--- config.mk ---
export PLATFORM = ihp-sg13g2
export DESIGN_NAME = stream_write_scheduler_flat
export DESIGN_NICKNAME = d
export VERILOG_FILES = /design/src/rtl/stream_write_scheduler_if.sv /design/src/rtl/stream_write_scheduler.sv /design/src/flat_wrapper.sv
export SDC_FILE = /design/constraint.sdc
export NUM_CORES = 1
export LEC_CHECK = 0
export BUFFER_PORTS_ARGS = -buffer_cell sg13g2_buf_2
export CAP_MARGIN = 20
export CELL_PAD_IN_SITES_DETAIL_PLACEMENT = 1
export CELL_PAD_IN_SITES_GLOBAL_PLACEMENT = 1
export CORE_ASPECT_RATIO = 1.1
export CORE_MARGIN = 30
export CORE_UTILIZATION = 25
export DETAILED_ROUTE_END_ITERATION = 12
export PLACE_DENSITY_LB_ADDON = 0.15
export SYNTH_ARGS = -nofsm -noshare
export SYNTH_HDL_FRONTEND = slang
export SYNTH_SLANG_ARGS = --single-unit
--- constraint.sdc ---
create_clock -name clk -period 1.7 [get_ports clk]
set_input_delay 0.17 -clock clk [delete_from_list [all_inputs] [get_ports clk]]
set_output_delay 0.17 -clock clk [all_outputs]
set_load 0.01 [all_outputs]
--- src/rtl/stream_write_scheduler_if.sv ---
// Distribution RAM write port: one write per cycle, accepted when
// mem_wready is high while mem_we is asserted.
interface stream_write_scheduler_if #(
    parameter int ADDRESS_WIDTH = 9,
    parameter int DATA_WIDTH    = 16
);
    logic                     mem_we;
    logic                     mem_wready;
    logic [ADDRESS_WIDTH-2:0] mem_waddr;
    logic [3:0]               mem_wsel;
    logic [DATA_WIDTH-1:0]    mem_wdata;

    modport master (
        output mem_we,
        output mem_waddr,
        output mem_wsel,
        output mem_wdata,
        input  mem_wready
    );

    modport slave (
        input  mem_we,
        input  mem_waddr,
        input  mem_wsel,
        input  mem_wdata,
        output mem_wready
    );
endinterface

--- src/rtl/stream_write_scheduler.sv ---
// Streaming-pass sequencer for a D2Q9 lattice: walks cells in raster order,
// takes each cell's nine distributions and issues one RAM write per
// in-range direction, lowest direction first.
//
// state   | meaning
// IDLE    | waiting for start
// WAIT_IN | cell coordinate presented, waiting for f_in_valid
// WRITE   | issuing writes for the latched cell
// DONE    | one-cycle done pulse, then back to IDLE
module stream_write_scheduler #(
    parameter int GRID_DIM      = 256,
    parameter int SIDE_LENGTH   = GRID_DIM / 16,
    parameter int ADDRESS_WIDTH = $clog2(GRID_DIM) + 1,
    parameter int DATA_WIDTH    = 16
) (
    input  logic                       clk,
    input  logic                       rst_n,
    input  logic                       start,
    output logic                       busy,
    output logic                       done,
    output logic [ADDRESS_WIDTH-1:0]   cell_x,
    output logic [ADDRESS_WIDTH-1:0]   cell_y,
    input  logic [9*ADDRESS_WIDTH-1:0] stream_addr,
    input  logic [9*DATA_WIDTH-1:0]    f_in,
    input  logic                       f_in_valid,
    output logic                       f_in_ready,
    stream_write_scheduler_if.master   mem,
    output logic [15:0]                write_count
);

    typedef enum logic [1:0] {IDLE, WAIT_IN, WRITE, DONE} state_t;

    localparam logic [ADDRESS_WIDTH-1:0] LAST_POS = ADDRESS_WIDTH'(SIDE_LENGTH - 1);

    state_t                   state;
    logic [8:0]               mask;
    logic [3:0]               cur_dir;
    logic [DATA_WIDTH-1:0]    f_q    [9];
    logic [ADDRESS_WIDTH-2:0] addr_q [9];

    logic [8:0] mask_in;
    logic [8:0] mask_rem;
    logic       cell_done;
    logic       last_cell;

    function automatic logic [3:0] lowest_set(input logic [8:0] m);
        logic [3:0] r;
        r = '0;
        for (int i = 8; i >= 0; i--) begin
            if (m[i]) r = 4'(i);
        end
        return r;
    endfunction

    // Direction-valid mask from the streaming unit and the mask left after the current write.
    always_comb begin
        mask_in = '0;
        for (int i = 0; i < 9; i++) begin
            mask_in[i] = ~stream_addr[(9-i)*ADDRESS_WIDTH-1];
        end
        mask_rem  = mask & ~(9'b1 << cur_dir);
        last_cell = (cell_x == LAST_POS) && (cell_y == LAST_POS);
        cell_done = ((state == WAIT_IN) && f_in_valid && (mask_in == 9'b0)) ||
                    ((state == WRITE) && mem.mem_wready && (mask_rem == 9'b0));
    end

    // Main sequencer: state, cell walk, direction mask and write counter.
    always_ff @(posedge clk or negedge rst_n) begin
        if (!rst_n) begin
            state       <= IDLE;
            cell_x      <= '0;
            cell_y      <= '0;
            cur_dir     <= '0;
            mask        <= '0;
            write_count <= '0;
            busy        <= 1'b0;
            done        <= 1'b0;
        end else begin
            case (state)
                IDLE: begin
                    if (start) begin
                        cell_x      <= '0;
                        cell_y      <= '0;
                        write_count <= '0;
                        busy        <= 1'b1;
                        state       <= WAIT_IN;
                    end
                end
                WAIT_IN: begin
                    if (f_in_valid) begin
                        mask <= mask_in;
                        if (mask_in != 9'b0) begin
                            cur_dir <= lowest_set(mask_in);
                            state   <= WRITE;
                        end
                    end
                end
                WRITE: begin
                    if (mem.mem_wready) begin
                        mask <= mask_rem;
                        if (write_count != 16'hFFFF) write_count <= write_count + 16'd1;
                        if (mask_rem != 9'b0) cur_dir <= lowest_set(mask_rem);
                    end
                end
                DONE: begin
                    done  <= 1'b0;
                    busy  <= 1'b0;
                    state <= IDLE;
                end
                default: state <= IDLE;
            endcase

            // The final cell keeps its coordinate so the pass result stays readable.
            if (cell_done) begin
                if (last_cell) begin
                    done  <= 1'b1;
                    state <= DONE;
                end else begin
                    if (cell_x == LAST_POS) begin
                        cell_x <= '0;
                        cell_y <= cell_y + ADDRESS_WIDTH'(1);
                    end else begin
                        cell_x <= cell_x + ADDRESS_WIDTH'(1);
                    end
                    state <= WAIT_IN;
                end
            end
        end
    end

    // Cell data capture at the f_in handshake; pure datapath, no reset needed.
    always_ff @(posedge clk) begin
        if (state == WAIT_IN && f_in_valid) begin
            for (int i = 0; i < 9; i++) begin
                f_q[i]    <= f_in[(8-i)*DATA_WIDTH +: DATA_WIDTH];
                addr_q[i] <= stream_addr[(8-i)*ADDRESS_WIDTH +: ADDRESS_WIDTH-1];
            end
        end
    end

    // Handshake and write-port outputs decoded from registered state only.
    always_comb begin
        f_in_ready    = (state == WAIT_IN);
        mem.mem_we    = (state == WRITE);
        mem.mem_wsel  = '0;
        mem.mem_waddr = '0;
        mem.mem_wdata = '0;
        if (state == WRITE) begin
            mem.mem_wsel  = cur_dir;
            mem.mem_waddr = addr_q[cur_dir];
            mem.mem_wdata = f_q[cur_dir];
        end
    end

endmodule

--- src/flat_wrapper.sv ---
// flat-port wrapper written by rule: the top's interface ports become plain ports
module stream_write_scheduler_flat 
#(
    parameter int GRID_DIM      = 256,
    parameter int SIDE_LENGTH   = GRID_DIM / 16,
    parameter int ADDRESS_WIDTH = $clog2(GRID_DIM) + 1,
    parameter int DATA_WIDTH    = 16
)
  (clk, rst_n, start, busy, done, cell_x, cell_y, stream_addr, f_in, f_in_valid, f_in_ready, write_count, mem_mem_we, mem_mem_waddr, mem_mem_wsel, mem_mem_wdata, mem_mem_wready);
  stream_write_scheduler_if #(.ADDRESS_WIDTH(ADDRESS_WIDTH), .DATA_WIDTH(DATA_WIDTH)) mem_i ();
  input  logic clk;
  input  logic rst_n;
  input  logic start;
  output logic busy;
  output logic done;
  output logic [ADDRESS_WIDTH-1:0] cell_x;
  output logic [ADDRESS_WIDTH-1:0] cell_y;
  input  logic [9*ADDRESS_WIDTH-1:0] stream_addr;
  input  logic [9*DATA_WIDTH-1:0] f_in;
  input  logic f_in_valid;
  output logic f_in_ready;
  output logic [15:0] write_count;
  output wire logic [$bits(mem_i.mem_we)-1:0] mem_mem_we;
  output wire logic [$bits(mem_i.mem_waddr)-1:0] mem_mem_waddr;
  output wire logic [$bits(mem_i.mem_wsel)-1:0] mem_mem_wsel;
  output wire logic [$bits(mem_i.mem_wdata)-1:0] mem_mem_wdata;
  input wire logic [$bits(mem_i.mem_wready)-1:0] mem_mem_wready;
  assign mem_mem_we = mem_i.mem_we;
  assign mem_mem_waddr = mem_i.mem_waddr;
  assign mem_mem_wsel = mem_i.mem_wsel;
  assign mem_mem_wdata = mem_i.mem_wdata;
  assign mem_i.mem_wready = mem_mem_wready;
  stream_write_scheduler #(.GRID_DIM(GRID_DIM), .SIDE_LENGTH(SIDE_LENGTH), .ADDRESS_WIDTH(ADDRESS_WIDTH), .DATA_WIDTH(DATA_WIDTH)) u_core (.clk(clk), .rst_n(rst_n), .start(start), .busy(busy), .done(done), .cell_x(cell_x), .cell_y(cell_y), .stream_addr(stream_addr), .f_in(f_in), .f_in_valid(f_in_valid), .f_in_ready(f_in_ready), .mem(mem_i), .write_count(write_count));
endmodule
== After elaboration in Yosys (flattened, before gate mapping) ==
Memory sizes are Yosys's and may differ from the RTL's.
Index checks and enable logic that the tools add are counted.
Cells by class
  eq/ne operators: 15
  muxes and demuxes: 56
  $add $sub $neg: 3
  shifts and indexed selects: 1
  bitwise gates (word level): 11
  reduce and logical (&&, ||, !) cells: 20
Operator list (number)
  $mux 9: 12
  $mux 4: 23
  $mux 16: 4
  $pmux 16 s2: 1
  $add 9x1->9 const B: 2
  $eq 9x4->1 const B: 2
  $logic_not 9->1: 2
  $pmux 9 s2: 1
  $reduce_bool 9->1: 2
  $add 16x1->16 const B: 1
  $ne 16x16->1 const B: 1
  $mux 2: 5
  $and 9x9->9: 1
  $not 1->1: 9
  $not 9->9: 1
  $shl 1x4->9 const A: 1
  $mux 8: 1
  $ne 2x1->1 const B: 4
  $pmux 4 s2: 1
  $reduce_and 4->1: 2
  $mux 1: 6
  $ne 3x2->1 const B: 2
  $pmux 2 s3: 1
  $reduce_bool 2->1: 3
  12 further kinds: 18
Storage, ports and cells
  RAM bits: 216
  input bits: 230
  register bits: 51
  word-level logic and storage cells: 116
  memories: 2
Memory list
  u_core.f_q: words 9, width 16, rd ports 1, clocked after memory_dff 0, wr ports 9, line stream_write_scheduler.sv:38  | logic [DATA_WIDTH-1:0] f_q [9];
  u_core.addr_q: words 9, width 8, rd ports 1, clocked after memory_dff 0, wr ports 9, line stream_write_scheduler.sv:39  | logic [ADDRESS_WIDTH-2:0] addr_q [9];

== Longest topological paths before layout ==
Gate-level depths: netlist (run 1).
  depth after elaboration: 15
  depth in mapped cells: 11
  mapped depth without buffers: 8

== Worst setup path after synthesis (run 1) ==
OpenSTA, ideal clock, no wires.
  path kind: register to register
  start point: register u_core.cur_dir[3]
  end point: register u_core.cell_y[8]
  library setup time: 0.118 ns
  stages on the path, launching flop included: 11
  arrival time: 1.416 ns
  slack: 0.166 ns
  clock period less this slack: 1.534 ns
  path through: dfrbpq_1 buf_16 nand3b_1 buf_4 o21ai_1 o21ai_1 nor4_2 or2_1 buf_8 nand4_1 mux2_1
Between the ends
  word-level cells in the longest chain between the ends: 7
Ends and longest elaborated chain
  start: declaration: line stream_write_scheduler.sv:37  | logic [3:0] cur_dir;
  start signal: assignment: line stream_write_scheduler.sv:93  | cur_dir <= lowest_set(mask_in);
  start signal: assignment: line stream_write_scheduler.sv:102  | if (mask_rem != 9'b0) cur_dir <= lowest_set(mask_rem);
  $shl 1x4->9: line stream_write_scheduler.sv:61  | mask_rem = mask & ~(9'b1 << cur_dir);
  $not 9->9: line stream_write_scheduler.sv:61
  $and 9x9->9: line stream_write_scheduler.sv:61
  $logic_not 9->1: line stream_write_scheduler.sv:64  | ((state == WRITE) && mem.mem_wready && (mask_rem == 9'b0));
  $logic_and 1x1->1: line stream_write_scheduler.sv:64
  $logic_or 1x1->1: line stream_write_scheduler.sv:63  | cell_done = ((state == WAIT_IN) && f_in_valid && (mask_in == 9'b0)) ||
  $mux 9: line stream_write_scheduler.sv:114  | if (cell_done) begin
  end signal: assignment: line stream_write_scheduler.sv:121  | cell_y <= cell_y + ADDRESS_WIDTH'(1);
  end: declaration: line stream_write_scheduler.sv:22  | output logic [ADDRESS_WIDTH-1:0] cell_y,
Every way passes these cells.
A chain may end at the register's enable or synchronous reset.

== Worst setup path in the final report (run 1) ==
  start point: register u_core.cur_dir[0]
  end point: register u_core.cell_y[5]
Same word-level chain as after synthesis.

==> run metrics, run 1 <==
vias per inst 5.58; Max H-tree Level 3; post-route minimum period 1630 ps; Max Freq 613 MHz; final worst path period share 0.960; Die Ht 380 um; Final Hold Vio Count 0; vias in the first global route 11100; DP Wirelength 56.9 mm; cell-by-cell trace of the critical path buf_8, or4_1, a21oi_2, o21ai_1, nor4_2, buf_8, o21ai_1, buf_4, buf_1, o21ai_1, a21oi_1; share of layout cells above drive strength 1 0.290; sequential element share of the synthesized area 0.561; max-fanout violation count 0; top cells by area, synth dfrbpq_1 56%, mux2_1 18%, mux4_1 7.9%; Slew headroom 0.833; TritonRoute pass-1 iters 4; Max Cap Viol 0; Fin Setup TNS 0 ps; Metal4 wire length 161 um; core area 0.0922 mm^2; clk root buf buf_16; Setup violations, final 0; Final ANT Viol Nets 0; register bit total from synthesis 267; Hold WS 66.7 ps; Syn Std Cell Area 0.0233 mm^2; status completed; cell mode on critical path o21ai_1; Critical Path AT 1790 ps; peak supply drop 0.0117 V; Post-Place Cells 1613; die area 0.133 mm^2; initial antenna violation count 0; Power Dens Cells 882 mW/mm^2; clk sink count 267; overall routing resource usage 0.0666; top cell type's share of synthesized area 0.561; Hold WC Path Type in2reg; total leakage power 3870 nW; top cells by count, synth 267 x dfrbpq_1, 226 x mux2_1, 94 x nor2_1; startpoint class of the critical path flop; Slowest-stage cell, CP nor4_2; later-pin clock latency in the skew report 280 ps; filler instances 6304; DRC viols 0; Synth cell types 34; most repeated cell in the gate-level netlist after synthesis dfrbpq_1; Req. time, crit path 1850 ps; utilization after layout 0.344; ys flop type dfrbpq_1; worst slack at placement -129 ps; wirelength, routed 69.0 mm; Starting Density 0.253; crit-path max FO 6; Crit Path Category reg2reg; die width 351 um; DRT Metal2 WL 31.4 mm; Remaining Overflow, GRT 0; worst setup margin 68.6 ps; area leader, netlist dfrbpq_1; Row Count 84; WL per Instance 40.5 um; Critical Path Sink Type flop; largest stage delay on the critical path 250 ps; max-slew violation count 0; TritonCTS clock tree built; Buf/Inv on CP 4; Nets 1931; Clk pin slew, worst setup/hold paths 30 ps; IO Count 296; clk_skew 5.61 ps; synth-to-layout area growth 36.1%; Metal3 wire length 37.5 mm; first-pass GRT wire length 95.2 mm; Diodes inserted 0; worst slew pin tran 420 ps; fin cells 1706; Port-buffer cells 295; RePlAce Congestion 0.566; register area 0.0131 mm^2; area of the multi-input gates 0.00965 mm^2; synth warn 15; critical path's top delay family simple AND/OR/NAND/NOR gates; RSZ-0062 raised after global routing yes; Tapcell Cnt 0; Syn Inst Count 1030; total CTS buffers 43; Max Root-Sink Buffers 3; syn avg cell area 22.6 um^2; Iter 0 DRT Violations 342; largest net degree at the start of global routing 9; total number of vias 9528
## final cells by class
type / instances / area share
Inverter: 31 / 0.00549
Timing Repair Buffer: 487 / 0.156
Clock buffer: 50 / 0.0715
Sequential cell: 267 / 0.413
Tie cell: 216 / 0.0494
Multi-Input combinational cell: 655 / 0.304
## placed cells by master, fill, tap and decap left out, types with 2 or more instances in the layout
master	n
buf_2	323
o21ai_1	65
nor2b_1	8
buf_1	112
nor2_2	37
nor2_1	58
a21oi_1	31
nand2b_1	5
and2_1	13
a22oi_1	34
buf_16	55
buf_8	34
inv_1	30
nand4_1	4
nor4_2	3
nand3b_1	2
nand3_1	22
and4_1	4
or4_1	2
tiehi	216
nor3_2	4
a21o_1	5
dfrbpq_2	4
or2_1	4
mux2_1	226
dfrbpq_1	263
or3_1	4
and3_1	3
buf_4	13
nand2_1	31
mux4_1	48
a221oi_1	4
nor4_1	5
nor3_1	12
a21oi_2	18
## repair_timing
item                                    4_1_cts  5_1_grt
gates resized for setup                      95       76
setup buffers                                13       31
endpoints found under the setup margin       41       47
hold buffers                                  0        0
pin swaps                                    11       33
## metal layers
metal   track usage  part of all wire  up-vias
Metal2        0.135              0.45     4339
Metal1            -                 -     5151
Metal3        0.131              0.54       38
Metal5            0                 0        -
Metal4            0            0.0023        0
## where the power goes
part	internal, mW	total, mW	switching [mW]
Sequential	12.3	13.4	1.10
Clock	4.27	6.37	2.10
Combinational	4.63	8.19	3.56
Total	21.2	28.0	6.76
## sequential cells by signal (all words and copies together) (netlist names)
register and cells:
u_core.cell_x 9, u_core.busy 1, u_core.state 2, u_core.mask 9, u_core.addr_q 72, u_core.done 1, u_core.cur_dir 4, u_core.cell_y 9
u_core.write_count 16, u_core.f_q 144
## cell families (layout without fill, tap and decap cells)
| kind of cell | Yosys count | count (layout) | share of synthesized area |
|---|---|---|---|
| mux | 274 | 274 | 0.255 |
| flops | 267 | 267 | 0.561 |
| simple gates | 223 | 223 | 0.0822 |
| compound gates | 157 | 157 | 0.0654 |
| buf+inv | 107 | 568 | 0.0354 |
| other cells | 1 | 216 | 0.000312 |
| xor+xnor | 1 | 1 | 0.000623 |
## worst paths after layout
path                       cells past startpoint              start  slack, ps                    end
max                                           11  u_core.cur_dir[0]         70       u_core.cell_y[5]
min reg2reg                                    2        u_core.done        310            u_core.done
min in group asynchronous                      1              rst_n        120  u_core.write_count[9]
min                                            2    stream_addr[35]         70         u_core.mask[5]
max reg2reg                                   11  u_core.cur_dir[0]         70       u_core.cell_y[5]
max in group asynchronous                      3              rst_n       1080       u_core.cell_x[6]
## per-stage QoR
| stage | area, um^2 | power (mW) |
|---|---|---|
| floorplan | 24900 | 18.0 |
| global route | 31700 | 29.3 |
| detailed placement | 28200 | 20.8 |
| CTS | 31000 | 27.8 |
| global placement | 28200 | 20.8 |
| finish | 31700 | 28.0 |
(Power assumes the default switching activity.)
==> run 2: changes to the inputs <==
--- a/config.mk
+++ b/config.mk
@@ -5,7 +5,6 @@
 export SDC_FILE = /design/constraint.sdc
 export NUM_CORES = 1
 export LEC_CHECK = 0
-export BUFFER_PORTS_ARGS = -buffer_cell sg13g2_buf_2
 export CAP_MARGIN = 20
 export CELL_PAD_IN_SITES_DETAIL_PLACEMENT = 1
 export CELL_PAD_IN_SITES_GLOBAL_PLACEMENT = 1
@@ -13,6 +12,7 @@
 export CORE_MARGIN = 30
 export CORE_UTILIZATION = 25
 export DETAILED_ROUTE_END_ITERATION = 12
+export DONT_BUFFER_PORTS = 1
 export PLACE_DENSITY_LB_ADDON = 0.15
 export SYNTH_ARGS = -nofsm -noshare
 export SYNTH_HDL_FRONTEND = slang
==> run 2 against run 1 <==
Compared with the run above: the run now ends with fanout limit unresolved; worst hold slack lost 4.1 ps; sequential power about the same; clock skew is 0.88 ps higher; global-route usage about the same; largest cell class unchanged; combinational power decreased by 4.4%; maximum frequency is 2.3% lower; first-iteration DRC count fell by 7.0%; non-clock buffer count decreased by 100.
==> run metrics, run 2 (same netlist as run 1, synthesis figures left out) <==
Remaining Overflow, GRT 0 (unchanged); Critical Path Sink Type flop; vias per inst 5.73 (+2.6%); Die Ht 380 um (unchanged); peak supply drop 0.00736 V (-37%); Final ANT Viol Nets 0 (unchanged); TritonCTS clock tree built; Starting Density 0.253 (unchanged); total leakage power 3910 nW (+0.88%); filler instances 6025 (-4.4%); final worst path period share 0.982 (+0.0227); core area 0.0922 mm^2 (unchanged); Buf/Inv on CP 4 (unchanged); Slew headroom 0.793 (-0.0390); Seq pwr share 0.487 (+0.008); Reg2Reg Depth 11 (unchanged); wirelength, routed 68.8 mm (-0.41%); Largest regs u_core.f_q: 144 flops, u_core.addr_q: 72 flops, u_core.write_count: 16 flops; Crit Path Category reg2reg; clk root buf buf_16; Critical Path AT 1810 ps (+20 ps); startpoint class of the critical path flop; Metal4 wire length 663 um (+310%); Net Sw Frac 0.242 (about the same); HP Start f_in_valid; first-pass GRT wire length 95.7 mm (+0.55%); worst slack at placement -142 ps (-13.1 ps); clk sink count 267 (unchanged); RSZ-0062 raised after global routing yes; RR Startpoint u_core.cur_dir[0]; Largest Register u_core.f_q; critical path's top delay family buffers and inverters; top layer in use Metal5; share of layout cells above drive strength 1 0.122 (-0.168); post-route minimum period 1670 ps (+38.6 ps); Hold WC Path Type in2reg; dpl cell area 0.0256 mm^2 (-9.1%); synth-to-layout area growth 38.8%; largest stage delay on the critical path 240 ps (about the same); Comb pwr share 0.283 (-0.010); most frequent cells in the layout 264 x dfrbpq_1, 227 x dlygate4sd3_1, 226 x mux2_1; Slowest-stage cell, CP dfrbpq_2; RePlAce Congestion 0.566 (about the same); Max Root-Sink Buffers 3 (unchanged); Int Power 21.0 mW (-0.91%); FF-to-FF setup slack 30 ps (-40 ps); max reg flops 144 (unchanged); TritonRoute pass-1 iters 4 (unchanged); failing checks fanout limit; Setup violations, final 0 (unchanged); Port-buffer cells 0 (-100%); overall routing resource usage 0.0670 (+0.000410); Clock power frac 0.230 (+0.002); CP Capture Point u_core.cell_x[2]; Max Freq 599 MHz (-2.3%); Clk pin slew, worst setup/hold paths 30 ps (about the same); Max Cap Viol 0 (unchanged); max-slew violation count 0 (unchanged); Final Hold Vio Count 0 (unchanged); Diodes inserted 0 (unchanged); fin cells 1606 (-5.9%); Iter 0 DRT Violations 318 (-7.0%); Post-Place Cells 1318 (-18%); crit path launch u_core.cur_dir[0]; initial antenna violation count 1 (+1); worst slew pin tran 518 ps (+97.9 ps); vias in the first global route 10700 (-3.0%); later-pin clock latency in the skew report 280 ps (about the same); Reg-to-Reg End u_core.cell_x[2]; die width 351 um (unchanged); DRC viols 0 (unchanged); Tapcell Cnt 0 (unchanged); Row Count 84 (unchanged); status finished, violations left; crit-path max FO 5 (-1); cell-by-cell trace of the critical path buf_2, mux2_1, o21ai_1, o21ai_1, nor4_2, buf_2, buf_1, nor2_2, buf_4, nor3_2, a221oi_1; Crit path depth 11 (unchanged); Max H-tree Level 3 (unchanged); DP Wirelength 55.6 mm (-2.3%); IO Count 296 (unchanged); fin area 0.0323 mm^2 (+2.0%); die area 0.133 mm^2 (unchanged); Metal3 wire length 36.4 mm (-3.1%); Power Dens Cells 857 mW/mm^2 (-2.8%); commonest non-fill, non-tap cell in the layout dfrbpq_1; Nets 1831 (-5.2%); total number of vias 9203 (-3.4%); largest net degree at the start of global routing 38 (+29); worst setup margin 30.0 ps (-38.6 ps); DRT Metal2 WL 31.7 mm (+1.1%); WL per Instance 42.8 um (+5.8%); Fin Setup TNS 0 ps (unchanged); total CTS buffers 43 (unchanged); Req. time, crit path 1840 ps (about the same); Sw Pwr 6.71 mW (-0.84%); clk_skew 6.49 ps (+0.882 ps); max-fanout violation count 2 (+2)
-- run 2: cell count changes in the layout (fill, tap and decap cells not counted), moves of 6 or more --
cell,previous run,this run
buf_1,112,76
buf_2,323,37
buf_4,13,19
buf_8,34,23
dlygate4sd3_1,0,227
-- run 2: worst min-delay path by stage --
stage | endpoint | slack [ps] | depth (start not counted)
after floorplan | u_core.mask[0] | 250 | 1
after global placement | u_core.mask[5] | 260 | 1
after detailed placement | u_core.mask[3] | 270 | 1
after CTS | u_core.write_count[15] | 0.9 | 0
after global routing | u_core.state[0] | 3 | 2
final | u_core.state[0] | 60 | 2
-- run 2: layer usage --
layer,vias up,GRT usage
Metal5,-,0
Metal4,2,0.000539
Metal3,45,0.127
Metal2,4219,0.141
Metal1,4937,-
-- run 2: layout make-up --
class | count | area [um^2] | share of cell area
Clock buffer | 50 | 2270 | 0.0701
Inverter | 31 | 171 | 0.00527
Multi-Input combinational cell | 655 | 9620 | 0.297
Sequential cell | 267 | 13100 | 0.405
Tie cell | 216 | 1570 | 0.0485
Timing Repair Buffer | 387 | 5640 | 0.174
-- run 2: metrics by stage --
| step | hold slack [ps] | power (mW) | utilization |
|---|---|---|---|
| 2_1_floorplan | 252 | 18.0 | - |
| 3_3_place_gp | 261 | 20.5 | 0.278 |
| 3_5_place_dp | 271 | 20.6 | 0.278 |
| 4_1_cts | 0.889 | 27.7 | 0.345 |
| 5_1_grt | 2.93 | 29.1 | 0.351 |
| 6_report | 62.6 | 27.7 | 0.351 |
-- run 2: power by group through the flow --
stage | sequential [mW] | clock [mW] | combinational, mW
after floorplan | 12.9 | 0 | 5.06
after global placement | 13.6 | 0 | 6.89
after detailed placement | 13.6 | 0 | 6.93
after CTS | 13.6 | 6.51 | 7.61
after global routing | 13.8 | 6.73 | 8.56
final | 13.5 | 6.38 | 7.83
-- run 2: what timing repair did --
item,4_1_cts,5_1_grt
endpoints found under the hold margin,236,15
gates resized for setup,75,52
hold buffers,223,4
pin swaps,5,17
endpoints found under the setup margin,38,50
setup buffers,3,6
==> run 3: changes to the inputs <==
==> constraint.sdc (replaced) <==
create_clock -name clk -period 1.7 [get_ports clk]
set_input_delay 0.51 -clock clk [delete_from_list [all_inputs] [get_ports clk]]
set_output_delay 0.51 -clock clk [all_outputs]
set_load 0.01 [all_outputs]
==> run 3 against run 2 <==
Compared with the run above: the run ends with setup timing unresolved; maximum frequency is 12% lower; clock skew grew 2.0 ps; via count decreased by 6.6%; worst hold slack gained 240 ps; register-to-register slack lost 160 ps; sequential power about the same; combinational power grew 3.1%; sequential share of layout area is 3.8 points higher; critical path type is now reg2out.
==> run metrics, run 3 (same netlist as run 1, synthesis figures left out) <==
Port-buffer cells 0 (unchanged); max-fanout violation count 0 (-2); die width 351 um (unchanged); Post-Place Cells 1354 (+2.7%); RePlAce Congestion 0.559 (-1.1%); utilization after layout 0.321 (-0.0299); Critical Path AT 1380 ps (-430 ps); crit-path max FO 8 (+3); share of layout cells above drive strength 1 0.169 (+0.0467); clk root buf buf_16; most frequent cells in the layout 263 x dfrbpq_1, 226 x mux2_1, 216 x tiehi; Power Dens Cells 942 mW/mm^2 (+10%); Nets 1665 (-9.1%); total leakage power 4030 nW (+3.2%); WL per Instance 46.9 um (+9.4%); die area 0.133 mm^2 (unchanged); IO Count 296 (unchanged); Fin Setup TNS -4520 ps (-4520 ps); Largest Register u_core.f_q; Slew headroom 0.889 (+0.0959); Final Hold Vio Count 0 (unchanged); Diodes inserted 0 (unchanged); worst slew pin tran 277 ps (-240 ps); Crit Path Category reg2out; worst setup margin -187 ps (-217 ps); total number of vias 8592 (-6.6%); clk_skew 8.51 ps (+2.02 ps); Reg2Reg Depth 14 (+3); later-pin clock latency in the skew report 280 ps (about the same); max-slew violation count 0 (unchanged); cell-by-cell trace of the critical path buf_8, buf_8, buf_8, buf_16, buf_8, mux4_1, a21oi_2, nor2_1, buf_2; final worst path period share 1.11 (+0.128); Reg-to-Reg End u_core.cell_y[5]; RSZ-0062 raised after global routing yes; FF-to-FF setup slack -130 ps (-160 ps); startpoint class of the critical path flop; first-pass GRT wire length 92.0 mm (-3.8%); fin cells 1440 (-10%); Max Cap Viol 0 (unchanged); Final ANT Viol Nets 0 (unchanged); RR Startpoint u_core.cur_dir[0]; peak supply drop 0.00663 V (-9.9%); vias in the first global route 9912 (-7.8%); Die Ht 380 um (unchanged); initial antenna violation count 2 (+1); overall routing resource usage 0.0657 (-0.00126); Iter 0 DRT Violations 332 (+4.4%); TritonRoute pass-1 iters 4 (unchanged); Critical Path Sink Type primary output; clk sink count 267 (unchanged); Max Root-Sink Buffers 3 (unchanged); cell mode on critical path buf_8; DRC viols 0 (unchanged); Largest regs u_core.f_q: 144 flops, u_core.addr_q: 72 flops, u_core.write_count: 16 flops; Starting Density 0.253 (unchanged); filler instances 6187 (+2.7%); status finished, violations left; Hold Path End u_core.busy; Tapcell Cnt 0 (unchanged); Hold WC Path Type reg2reg; TritonCTS clock tree built; synth-to-layout area growth 27.0%; DRT Metal2 WL 30.8 mm (-3.0%); vias per inst 5.97 (+4.1%); Max H-tree Level 3 (unchanged); Req. time, crit path 1190 ps (-650 ps); Clk pin slew, worst setup/hold paths 20 ps (about the same); Remaining Overflow, GRT 0 (unchanged); Slowest-stage cell, CP mux4_1; Setup violations, final 41 (+41); wirelength, routed 67.5 mm (-1.9%); Row Count 84 (unchanged); total CTS buffers 43 (unchanged); core area 0.0922 mm^2 (unchanged); largest net degree at the start of global routing 52 (+37%); post-route minimum period 1890 ps (+217 ps); DP Wirelength 56.0 mm (+0.75%); largest stage delay on the critical path 240 ps (about the same); Max Freq 530 MHz (-12%); commonest non-fill, non-tap cell in the layout dfrbpq_1; Hold Path Stages 1 (-1); max reg flops 144 (unchanged); Metal4 wire length 456 um (-31%); failing checks setup timing; Metal3 wire length 36.2 mm (-0.43%); HP Start u_core.state[1]
## run 3: worst max-delay path by stage
stage                     slack (ps)         startpoint  depth (start not counted)           endpoint
after global placement           -90  u_core.cur_dir[0]                         10   u_core.cell_x[7]
final                           -190  u_core.cur_dir[0]                          9   mem_mem_waddr[2]
after floorplan                   20  u_core.cur_dir[1]                          7  mem_mem_wdata[10]
after CTS                       -280  u_core.cur_dir[0]                          9   mem_mem_wdata[8]
after detailed placement        -120  u_core.cur_dir[0]                         10   u_core.cell_x[7]
after global routing            -320  u_core.cur_dir[0]                          9   mem_mem_wdata[8]
## run 3: worst max-delay path, delay by kind of cell (launching register included)
kind            cells  cell delay (ps)
buf+inv             6              530
compound gates      1               70
flops               1              190
mux                 1              240
simple gates        1               80
## run 3: power breakdown
| part | internal (mW) | total [mW] | switching [mW] |
|---|---|---|---|
| logic | 4.61 | 8.07 | 3.46 |
| registers | 12.3 | 13.4 | 1.13 |
| clock network | 4.27 | 6.38 | 2.10 |
| total | 21.2 | 27.9 | 6.69 |
## run 3: final cells by class
class                   count  area, um^2  share of cell area
multi-input cells         655        9730               0.329
repair buffers            221        2760              0.0933
tie cells                 216        1570              0.0530
flip-flops and latches    267       13100               0.442
clock buffers              50        2270              0.0767
inverters                  31         169             0.00570
## run 3: what timing repair did
action,4_1_cts,5_1_grt
setup buffers,26,15
hold buffers,0,0
endpoints found under the setup margin,43,60
pin swaps,24,43
gates cloned,0,0
resized for setup,67,71
## run 3: metrics by stage
| stage | cell area (um^2) | hold WS [ps] | setup WS (ps) | power (mW) |
|---|---|---|---|---|
| 3_3_place_gp | 26200 | 309 | -87.8 | 21.0 |
| 3_5_place_dp | 26200 | 307 | -119 | 21.0 |
| 2_1_floorplan | 24900 | 280 | 16.2 | 18.0 |
| 5_1_grt | 29600 | 258 | -319 | 29.3 |
| 4_1_cts | 29100 | 265 | -277 | 27.9 |
| 6_report | 29600 | 301 | -187 | 27.9 |
## run 3: per-layer routing
layer   track usage  up-vias  share of wire
Metal3        0.126       65           0.54
Metal5            0        -        0.00042
Metal1            -     4607              -
Metal2        0.137     3916           0.46
Metal4            0        4         0.0068
